File: config.mk
export PLATFORM = asap7
export DESIGN_NAME = pipe_hazard_ctrl
export DESIGN_NICKNAME = d
export VERILOG_FILES = /design/src/rtl/pipe_pkg.sv /design/src/rtl/pipe_hazard_ctrl_hazard_cmp.sv /design/src/rtl/pipe_hazard_ctrl.sv
export SDC_FILE = /design/constraint.sdc
export NUM_CORES = 1
export LEC_CHECK = 0
export BUFFER_PORTS_ARGS = -buffer_cell BUFx2_ASAP7_75t_R
export CAP_MARGIN = 20
export CORE_UTILIZATION = 43
export CORNER = TC
export CTS_CLUSTER_SIZE = 12
export DETAILED_ROUTE_END_ITERATION = 7
export GPL_ROUTABILITY_DRIVEN = 0
export HOLD_SLACK_MARGIN = 8.0
export PLACE_DENSITY = 0.83
export SYNTH_ARGS = -nofsm -noshare
export SYNTH_HDL_FRONTEND = slang
export SYNTH_SLANG_ARGS = --single-unit
File: constraint.sdc
# times in ps, capacitances in fF
create_clock -name clk -period 300 [get_ports clk]
set_clock_uncertainty 5 [all_clocks]
set_input_delay 45 -clock clk [delete_from_list [all_inputs] [get_ports clk]]
set_output_delay 45 -clock clk [all_outputs]
set_load 0.5 [all_outputs]
File: src/rtl/pipe_pkg.sv
// Shared pipeline-control definitions: FSM states and register-address constants.
package pipe_pkg;

   localparam int unsigned REG_W = 5;
   localparam logic [REG_W-1:0] REG_ZERO = 5'd0;

   typedef enum logic {
      RUN      = 1'b0,
      MEM_WAIT = 1'b1
   } state_t;

endpackage

File: src/rtl/pipe_hazard_ctrl_hazard_cmp.sv
// Combinational load-use / jr-operand hazard comparator; register 0 never hazards.
module hazard_cmp
   import pipe_pkg::*;
(
   input  logic [REG_W-1:0] id_rs,
   input  logic [REG_W-1:0] id_rt,
   input  logic             id_use_rs,
   input  logic             id_use_rt,
   input  logic             id_jr,
   input  logic             ex_memrd,
   input  logic             ex_regwr,
   input  logic [REG_W-1:0] ex_wdst,
   input  logic             mem_memrd,
   input  logic [REG_W-1:0] mem_wdst,
   output logic             lu,
   output logic             jrh
);

   logic rs_ex, rt_ex, rs_mem;

   always_comb begin
      rs_ex  = (ex_wdst != REG_ZERO) && (id_rs == ex_wdst);
      rt_ex  = (ex_wdst != REG_ZERO) && (id_rt == ex_wdst);
      rs_mem = (mem_wdst != REG_ZERO) && (id_rs == mem_wdst);
      lu     = ex_memrd && ((id_use_rs && rs_ex) || (id_use_rt && rt_ex));
      jrh    = id_jr && ((ex_regwr && rs_ex) || (mem_memrd && rs_mem));
   end

endmodule

File: src/rtl/pipe_hazard_ctrl.sv
// Stall/flush sequencer for the 5-stage pipeline with memory-wait timeout.
// Optional performance counters enabled by PIPE_HAZARD_PERF_EN.
module pipe_hazard_ctrl
   import pipe_pkg::*;
#(
   parameter int unsigned MEM_TIMEOUT = 64,
   parameter int unsigned CNT_W       = 16
) (
   input  logic             clk,
   input  logic             reset,
   input  logic [REG_W-1:0] id_rs,
   input  logic [REG_W-1:0] id_rt,
   input  logic             id_use_rs,
   input  logic             id_use_rt,
   input  logic             id_jump,
   input  logic             id_jr,
   input  logic             ex_memrd,
   input  logic             ex_regwr,
   input  logic [REG_W-1:0] ex_wdst,
   input  logic             mem_memrd,
   input  logic [REG_W-1:0] mem_wdst,
   input  logic             ex_br_taken,
   input  logic             mem_req,
   input  logic             mem_ack,
   output logic             pc_hold,
   output logic             ifid_hold,
   output logic             ifid_flush,
   output logic             idex_hold,
   output logic             idex_flush,
   output logic             exmem_hold,
   output logic             memwb_flush,
   output logic             mem_timeout
`ifdef PIPE_HAZARD_PERF_EN
   ,
   output logic [CNT_W-1:0] perf_lu,
   output logic [CNT_W-1:0] perf_flush,
   output logic [CNT_W-1:0] perf_memwait
`endif
);

   localparam int unsigned CW = $clog2(MEM_TIMEOUT + 1);

   state_t        state, state_nxt;
   logic [CW-1:0] wait_cnt, wait_cnt_nxt;
   logic          lu, jrh;
   logic          timeout_hit, mem_stall, to_set;
   logic          rule_br, rule_lu, rule_jmp;

   hazard_cmp u_hazard_cmp (
      .id_rs     (id_rs),
      .id_rt     (id_rt),
      .id_use_rs (id_use_rs),
      .id_use_rt (id_use_rt),
      .id_jr     (id_jr),
      .ex_memrd  (ex_memrd),
      .ex_regwr  (ex_regwr),
      .ex_wdst   (ex_wdst),
      .mem_memrd (mem_memrd),
      .mem_wdst  (mem_wdst),
      .lu        (lu),
      .jrh       (jrh)
   );

   always_ff @(posedge clk or posedge reset) begin
      if (reset) begin
         state       <= RUN;
         wait_cnt    <= '0;
         mem_timeout <= 1'b0;
      end else begin
         state       <= state_nxt;
         wait_cnt    <= wait_cnt_nxt;
         mem_timeout <= mem_timeout | to_set;
      end
   end

   always_comb begin
      state_nxt    = state;
      wait_cnt_nxt = wait_cnt;
      to_set       = 1'b0;
      timeout_hit  = (state == MEM_WAIT) && (wait_cnt == CW'(MEM_TIMEOUT));
      mem_stall    = 1'b0;
      case (state)
         RUN: begin
            if (mem_req && !mem_ack) begin
               state_nxt    = MEM_WAIT;
               wait_cnt_nxt = CW'(1);
               mem_stall    = 1'b1;
            end
         end
         MEM_WAIT: begin
            if (mem_ack) begin
               state_nxt    = RUN;
               wait_cnt_nxt = '0;
            end else if (timeout_hit) begin
               state_nxt    = RUN;
               wait_cnt_nxt = '0;
               to_set       = 1'b1;
            end else begin
               wait_cnt_nxt = wait_cnt + CW'(1);
               mem_stall    = 1'b1;
            end
         end
         default: begin
            state_nxt    = RUN;
            wait_cnt_nxt = '0;
         end
      endcase

      rule_br  = !mem_stall && ex_br_taken;
      rule_lu  = !mem_stall && !ex_br_taken && (lu || jrh);
      rule_jmp = !mem_stall && !ex_br_taken && !(lu || jrh) && id_jump;
   end

   // Mealy outputs are forced low while reset is asserted, even with hazards present.
   always_comb begin
      pc_hold     = 1'b0;
      ifid_hold   = 1'b0;
      ifid_flush  = 1'b0;
      idex_hold   = 1'b0;
      idex_flush  = 1'b0;
      exmem_hold  = 1'b0;
      memwb_flush = 1'b0;
      if (!reset) begin
         if (mem_stall) begin
            pc_hold     = 1'b1;
            ifid_hold   = 1'b1;
            idex_hold   = 1'b1;
            exmem_hold  = 1'b1;
            memwb_flush = 1'b1;
         end else begin
            memwb_flush = timeout_hit;
            if (rule_br) begin
               ifid_flush = 1'b1;
               idex_flush = 1'b1;
            end else if (rule_lu) begin
               pc_hold    = 1'b1;
               ifid_hold  = 1'b1;
               idex_flush = 1'b1;
            end else if (rule_jmp) begin
               ifid_flush = 1'b1;
            end
         end
      end
   end

`ifdef PIPE_HAZARD_PERF_EN
   always_ff @(posedge clk or posedge reset) begin
      if (reset) begin
         perf_lu      <= '0;
         perf_flush   <= '0;
         perf_memwait <= '0;
      end else begin
         if (rule_lu && (perf_lu != '1))
            perf_lu <= perf_lu + CNT_W'(1);
         if ((rule_br || rule_jmp) && (perf_flush != '1))
            perf_flush <= perf_flush + CNT_W'(1);
         if (mem_stall && (perf_memwait != '1))
            perf_memwait <= perf_memwait + CNT_W'(1);
      end
   end
`endif

endmodule

==> impl_metrics.py, run 1 <==
metrics = {
    "global_route": {
        "grt_start_max_net_pins": 14,
        "grt_pass1_vias": 1098,
        "wire_length_of_the_first_global_routing_pass_um": 450,
        "global_route.usage.total_pct": 6.911,
        "grt_overflow_total": 0,
    },
    "drt": {
        "vias_per_cell": 5.519,
        "routed_wire_length_per_instance_um": 1.481,
        "finalWirelength_um": 271,
        "dr_total_vias": 1010,
        "routed_length_on_m4_um": 27,
        "first_pass_iters": 2,
        "first_iter_violations": 41,
        "m2_length_um": 85,
        "antenna_left": 0,
        "dr_wl_m3_um": 139,
        "drcViolationCount": 0,
    },
    "power_and_ir_drop": {
        "ir_drop_mv": 2.947,
        "power.leakage_nw": 13.43,
        "power.density_cell_area_nw_per_um2": 5906,
        "p_total_uw": 101.6,
    },
    "cts": {
        "clk_latency_ps": 39,
        "cts_buffers": 3,
        "clk_path_buf_depth": 2,
        "cts_tree": "built",
        "clk_root_buffer_cell": "BUFx2_ASAP7_75t_R",
        "clock-sinks": 9,
        "htree_levels": 1,
        "clkSlewWorstSetupHoldPaths_ps": 19,
    },
    "yosys": {
        "synth.top_cell.area_share_pct": 30.00,
        "synth-seq-area-share_pct": 30.00,
        "number_of_flip_flops_and_latches_in_the_synthesized_netlist": 9,
        "netlist_instances": 83,
        "netlist.top_cell.by_area": "DFFASRHQNx1_ASAP7_75t_R",
        "ys_top_cells_by_area": "DFFASRHQNx1_ASAP7_75t_R 30%, XNOR2x2_ASAP7_75t_R 20%, AND3x1_ASAP7_75t_R 6.2%",
        "synth.yosys.warnings": 1,
        "synth_area_um2": 11.37,
        "synthesis.area_per_instance_um2": 0.1370,
        "synth_cell_types": 27,
    },
    "final_layout": {
        "postLayoutCoreUtil_pct": 69.74,
        "finalNetCount": 180,
        "most-common-layout-cells": "38 x BUFx2_ASAP7_75t_R, 19 x BUFx3_ASAP7_75t_R, 14 x XNOR2x2_ASAP7_75t_R",
        "fillers": 126,
        "area_delta_synth_final_pct": 51.29,
        "final_common_cell": "BUFx2_ASAP7_75t_R",
        "antenna_cells_inserted": 0,
        "final_layout_size_suffix_gt1_share_pct": 57.14,
    },
    "sta": {
        "period_minus_slack_ps": 337.9,
        "worstMarginPinSlew_ps": 50.59,
        "worst_slew_margin_rel_pct": 84.19,
        "worst_slack_ps": -37.93,
        "final-setup-viol-count": 7,
        "finalHoldViolations": 0,
        "rsz_0062_raised_after_global_routing": "true",
        "drv_slew": 0,
        "post-route-period-util_pct": 112.6,
        "achievable_clock_frequency_ghz": 2.959,
    },
    "outcome": {
        "outcome": "finished, violations left",
        "failed_checks": "setup timing",
    },
    "worst_setup_path": {
        "worst_setup_path_start_kind": "register",
        "r2r.worst_path.cells": 6,
        "timing.critical_path.arrival_ps": 288,
        "worstReg2RegEnd": "wait_cnt[6]",
        "critical_path_class": "register to primary output",
        "worst-path-max-fanout": 3,
        "reg_to_reg_startpoint": "state",
        "r2r_slack_ps": 36,
        "crit_path_end_kind": "primary output",
        "worst-endpoint-required_ps": 250,
    },
    "placed_design": {
        "hpwlAfterDp_um": 238.3,
        "place_worst_setup_slack_ps": -8.736,
        "portBuffers": 39,
    },
    "floorplanning": {
        "start_util_pct": 46.10,
        "floorplan.die.height_um": 7.142,
        "die_area_um2": 51.01,
        "die_width_um": 7.142,
        "fp.coreArea_um2": 24.67,
        "ioPinCount": 40,
        "num_rows": 18,
    },
    "min_path": {
        "min_path_type": "input port to asynchronous set/reset pin",
    },
    "run": {
        "cap_viol_max_count": 0,
    },
}
-- metrics by stage --
stage	area, um^2	TNS, ps	hold WS, ps	instances
2_1_floorplan	11.72	0	30.63	91
3_3_place_gp	16.75	-21.44	58.10	178
3_5_place_dp	16.75	-30.04	59.67	178
4_1_cts	17.20	-174.9	13.86	183
5_1_grt	17.20	-230.8	13.88	183
6_report	17.20	-167.9	12.73	183
-- final cells by class --
cell class | count | area [um^2] | share of cell area [%]
sequential | 9 | 3.412 | 19.83
timing repair buffer | 54 | 4.287 | 24.92
inverter | 9 | 0.4228 | 2.458
clock buffer | 4 | 0.2916 | 1.695
tap | 36 | 1.050 | 6.102
multi-input combinational | 62 | 7.348 | 42.71
tie | 9 | 0.3937 | 2.288
-- where the power goes --
group	switching [mW]	internal (mW)	total (mW)	leakage (nW)
logic	0.0197	0.0277	0.0475	11.8
clock network	0.0126	0.0135	0.0261	0.273
registers	0.00173	0.0263	0.0281	1.35
total	0.0341	0.0675	0.102	13.4
-- timing repair --
item	CTS	global route
setup endpoints to repair	7	7
setup buffers	1	0
gates resized for setup	5	0
pin swaps	6	2
gates cloned	0	0
hold buffers	0	0
-- critical path, cell delays in order (launching register included) --
cell                     delay, ps
DFFASRHQNx1_ASAP7_75t_R         62
AND4x1_ASAP7_75t_R              36
AND5x2_ASAP7_75t_R              34
OR2x2_ASAP7_75t_R               22
AO21x2_ASAP7_75t_R              25
AND3x1_ASAP7_75t_R              25
AO32x2_ASAP7_75t_R              28
BUFx3_ASAP7_75t_R               17
-- per-layer routing --
metal | up-vias | part of all wire, % | global-route usage [%]
M7 | - | 0 | 0
M6 | 0 | 0 | 0
M5 | 0 | 6.6 | 3.719
M4 | 19 | 10 | 3.722
M3 | 54 | 51 | 15.09
M2 | 530 | 31 | 11.27
M1 | 407 | - | -
-- how the worst max path moves through the flow --
| stage | startpoint | end | slack [ps] | cells past startpoint |
|---|---|---|---|---|
| 2_1_floorplan | wait_cnt[1] | idex_hold | 3 | 7 |
| 3_3_place_gp | ex_wdst[1] | pc_hold | -6 | 9 |
| 3_5_place_dp | ex_wdst[1] | ifid_hold | -9 | 9 |
| 4_1_cts | wait_cnt[1] | ifid_flush | -39 | 7 |
| 5_1_grt | wait_cnt[4] | ifid_flush | -46 | 7 |
| 6_report | wait_cnt[1] | ifid_flush | -38 | 7 |
-- Yosys cell counts --
master / instances
XNOR2x2_ASAP7_75t_R: 14
DFFASRHQNx1_ASAP7_75t_R: 9
AND3x1_ASAP7_75t_R: 8
INVx1_ASAP7_75t_R: 7
NAND2x1_ASAP7_75t_R: 6
AND4x1_ASAP7_75t_R: 5
AO21x1_ASAP7_75t_R: 4
OR2x2_ASAP7_75t_R: 4
AND2x2_ASAP7_75t_R: 2
AOI211x1_ASAP7_75t_R: 2
BUFx2_ASAP7_75t_R: 2
INVx2_ASAP7_75t_R: 2
OAI21x1_ASAP7_75t_R: 2
OR3x1_ASAP7_75t_R: 2
OR5x1_ASAP7_75t_R: 2
AND5x1_ASAP7_75t_R: 1
AND5x2_ASAP7_75t_R: 1
AO21x2_ASAP7_75t_R: 1
AO22x1_ASAP7_75t_R: 1
AO32x2_ASAP7_75t_R: 1
AOI21x1_ASAP7_75t_R: 1
NOR2x1_ASAP7_75t_R: 1
OA21x2_ASAP7_75t_R: 1
OAI22x1_ASAP7_75t_R: 1
OR4x1_ASAP7_75t_R: 1
TIEHIx1_ASAP7_75t_R: 1
XNOR2x1_ASAP7_75t_R: 1
-- kinds of logic (layout without fill, tap and decap cells) --
group           Yosys count  after routing  share of synthesized area, %
simple gates             33             33                         28.72
flops                     9              9                         30.00
xor+xnor                 15             15                         21.28
compound gates           14             14                         14.62
buf+inv                  11             67                         5.000
other cells               1              9                        0.3846
-- flip-flops by register name, indices dropped and copies added, names as in the netlist --
register     count
state            1
mem_timeout      1
wait_cnt         7
Power figures use the tool's default switching activity.
==> run 2: changes to the inputs <==
--- a/config.mk
+++ b/config.mk
@@ -5,15 +5,16 @@
 export SDC_FILE = /design/constraint.sdc
 export NUM_CORES = 1
 export LEC_CHECK = 0
+export ABC_AREA = 1
 export BUFFER_PORTS_ARGS = -buffer_cell BUFx2_ASAP7_75t_R
 export CAP_MARGIN = 20
-export CORE_UTILIZATION = 43
+export CORE_UTILIZATION = 45
 export CORNER = TC
 export CTS_CLUSTER_SIZE = 12
 export DETAILED_ROUTE_END_ITERATION = 7
 export GPL_ROUTABILITY_DRIVEN = 0
 export HOLD_SLACK_MARGIN = 8.0
-export PLACE_DENSITY = 0.83
+export PLACE_DENSITY = 0.8
 export SYNTH_ARGS = -nofsm -noshare
 export SYNTH_HDL_FRONTEND = slang
 export SYNTH_SLANG_ARGS = --single-unit
==> impl_metrics.py, run 2 <==
metrics = {
    "outcome": {
        "outcome": "finished, violations left",
        "failed_checks": "setup timing",
    },
    "sta": {
        "finalHoldViolations": 0,
        "period_minus_slack_ps": 315.2,
        "timing.setup.tns_ps": -58.49,
        "worst_slew_margin_rel_pct": 77.74,
        "post-route-period-util_pct": 105.1,
        "worst_slack_ps": -15.19,
        "worstMarginPinSlew_ps": 71.24,
        "drv_slew": 0,
        "achievable_clock_frequency_ghz": 3.173,
        "final-setup-viol-count": 7,
        "rsz_0062_raised_after_global_routing": "true",
    },
    "power_and_ir_drop": {
        "ir_drop_mv": 1.593,
        "power.leakage_nw": 17.28,
        "power.density_cell_area_nw_per_um2": 5533,
    },
    "final_layout": {
        "largest_registers": "wait_cnt: 7 flops, mem_timeout: 1 flops, state: 1 flops",
        "largest_reg_flops": 7,
        "final_common_cell": "BUFx2_ASAP7_75t_R",
        "area_delta_synth_final_pct": 33.36,
        "postLayoutCoreUtil_pct": 63.28,
        "antenna_cells_inserted": 0,
        "final_layout_size_suffix_gt1_share_pct": 40.57,
        "most-common-layout-cells": "36 x BUFx2_ASAP7_75t_R, 28 x INVx1_ASAP7_75t_R, 21 x BUFx3_ASAP7_75t_R",
        "top_register": "wait_cnt",
        "finalNetCount": 245,
    },
    "drt": {
        "finalWirelength_um": 316,
        "drcViolationCount": 0,
        "dr_total_vias": 1357,
        "first_pass_iters": 1,
        "first_iter_violations": 0,
        "routed_wire_length_per_instance_um": 1.234,
        "routed_length_on_m4_um": 22,
        "antenna_left": 0,
        "dr_wl_m3_um": 161,
        "m2_length_um": 111,
        "vias_per_cell": 5.301,
    },
    "cts": {
        "htree_levels": 1,
        "clock-sinks": 9,
        "clk_path_buf_depth": 2,
        "cts_tree": "built",
        "cts_buffers": 3,
        "clkSlewWorstSetupHoldPaths_ps": 18,
        "hold_buffers": 0,
        "clk_root_buffer_cell": "BUFx2_ASAP7_75t_R",
        "clk_latency_ps": 39,
    },
    "global_route": {
        "grt_overflow_total": 0,
        "grt_use_m2_pct": 11.44,
        "global_route.usage.total_pct": 6.300,
        "grt_start_max_net_pins": 10,
        "gr-usage-m4_pct": 1.843,
        "grt_busiest_layer": "M3",
        "grt.m3_usage_pct": 13.68,
        "grt_pass1_vias": 1416,
        "wire_length_of_the_first_global_routing_pass_um": 551,
    },
    "worst_setup_path": {
        "worst_setup_path_start_kind": "register",
        "worst-endpoint-required_ps": 250,
        "timing.critical_path.arrival_ps": 265,
        "reg_to_reg_startpoint": "wait_cnt[2]",
        "worst-path-max-fanout": 4,
        "crit_path_end_kind": "primary output",
        "worst_setup_path_startpoint": "state",
        "critical_path_class": "register to primary output",
    },
    "yosys": {
        "most_common_cell_in_the_synthesized_netlist": "INVx1_ASAP7_75t_R",
        "netlist.top_cell.by_area": "DFFASRHQNx1_ASAP7_75t_R",
        "number_of_flip_flops_and_latches_in_the_synthesized_netlist": 9,
        "synthesis.area_per_instance_um2": 0.1149,
        "yosys_most_used_dff": "DFFASRHQNx1_ASAP7_75t_R",
        "synth.top_cell.area_share_pct": 19.66,
        "synth_area_um2": 17.35,
        "area_fraction_in_and_or_nand_and_nor_cells_after_synthesis_pct": 36.22,
        "netlist_instances": 151,
        "combinational_family_with_the_most_area_after_synthesis": "simple AND/OR/NAND/NOR gates",
        "synth_compound_gate_area_share_pct": 17.73,
        "synth.yosys.warnings": 1,
        "synth-seq-area-share_pct": 19.66,
        "synth_async_sr_flop_share_pct": 100.0,
        "synth_cell_types": 27,
        "synth.top_cells.by_count": "28 x INVx1_ASAP7_75t_R, 20 x NAND2x1_ASAP7_75t_R, 17 x NOR2x1_ASAP7_75t_R, 10 x AOI21x1_ASAP7_75t_R, 10 x XNOR2x2_ASAP7_75t_R",
        "synth-adder-area-share_pct": 0,
        "ys_top_cells_by_area": "DFFASRHQNx1_ASAP7_75t_R 20%, NAND2x1_ASAP7_75t_R 10%, XNOR2x2_ASAP7_75t_R 9.2%",
        "share_of_the_synthesized_netlist_area_taken_by_xor_and_xnor_gates_pct": 16.64,
    },
    "floorplanning": {
        "die_width_um": 8.209,
        "ioPinCount": 40,
        "floorplan.die.height_um": 8.209,
        "num_rows": 22,
        "fp.coreArea_um2": 36.57,
        "start_util_pct": 47.45,
        "die_area_um2": 67.39,
    },
    "min_path": {
        "timing.hold.worst.start": "mem_ack",
        "min_path_type": "input port to register",
    },
    "placed_design": {
        "hpwlAfterDp_um": 289.7,
        "portBuffers": 39,
    },
    "run": {
        "cap_viol_max_count": 0,
    },
}
[run 2: changes by cell type in the layout (fill, tap and decap cells not counted), moves of 3 or more]
| cell | previous run | this run |
|---|---|---|
| AND3x1_ASAP7_75t_R | 8 | 5 |
| AND4x1_ASAP7_75t_R | 5 | 0 |
| AOI21x1_ASAP7_75t_R | 1 | 10 |
| INVx1_ASAP7_75t_R | 7 | 28 |
| NAND2x1_ASAP7_75t_R | 6 | 20 |
| NAND3x1_ASAP7_75t_R | 0 | 7 |
| NOR2x1_ASAP7_75t_R | 1 | 17 |
| OAI21x1_ASAP7_75t_R | 2 | 7 |
| XNOR2x2_ASAP7_75t_R | 14 | 10 |
| XOR2x2_ASAP7_75t_R | 0 | 8 |
[run 2: repair_timing]
| action | in CTS | in global routing |
|---|---|---|
| gates resized for setup | 7 | 0 |
| setup endpoints to repair | 4 | 7 |
| cloned | 0 | 0 |
| setup buffers | 3 | 2 |
| pin swaps | 5 | 2 |
[run 2: layout make-up]
| class | instances | area (um^2) |
|---|---|---|
| fillers | 222 | 13.43 |
| multi-input cells | 107 | 12.25 |
| repair buffers | 53 | 4.170 |
| flip-flops and latches | 9 | 3.412 |
| inverters | 30 | 1.341 |
| well taps | 44 | 1.283 |
| tie cells | 9 | 0.3937 |
| clock buffers | 4 | 0.2916 |
[run 2: cells by family (layout without fill, tap and decap cells)]
group                     count (synthesis)  in the layout
AOI/OAI and AO/OA                        27             27
and+or+nand+nor                          62             62
DFF                                       9              9
buffers and inverters                    34             87
xor gates and xnor gates                 18             18
other                                     1              9
[run 2: through the flow]
stage	cells	hold WS, ps	power, mW	instance area, um^2	worst slack (ps)
global route	256	12.03	0.1333	23.14	-25.20
detailed placement	247	51.08	0.09911	22.31	14.66
global placement	247	50.44	0.09812	22.31	17.32
floorplan	159	36.37	0.07794	17.70	20.82
CTS	254	12.19	0.1276	22.96	-18.08
finish	256	12.94	0.1280	23.14	-15.19
[run 2: worst paths after layout]
check | endpoint | cells past startpoint | slack (ps)
max in group asynchronous | wait_cnt[4] | 3 | 221
hold reg to reg | mem_timeout | 1 | 50
hold / removal | mem_timeout | 2 | 13
setup / recovery | ifid_flush | 8 | -15
setup reg to reg | wait_cnt[6] | 5 | 53
min in group asynchronous | state | 3 | 42
[run 2: report_power, final]
group	switching, mW	internal, mW	total, mW
Sequential	0.00206	0.0286	0.0307
Clock	0.0120	0.0135	0.0255
Combinational	0.0362	0.0356	0.0719
[run 2: critical path, stage by stage (launching register included)]
cell,delay (ps)
DFFASRHQNx1_ASAP7_75t_R,67
INVx2_ASAP7_75t_R,13
AND4x2_ASAP7_75t_R,37
NAND2x2_ASAP7_75t_R,11
AOI21x1_ASAP7_75t_R,27
NAND2x1_ASAP7_75t_R,17
OR2x2_ASAP7_75t_R,27
OAI21x1_ASAP7_75t_R,8
BUFx3_ASAP7_75t_R,18
[run 2: routing by layer]
metal	part of all wire, %	up-vias
M1	-	585
M2	35	696
M3	51	56
M4	7.0	20
M5	6.6	0
M6	0	0
M7	0	-
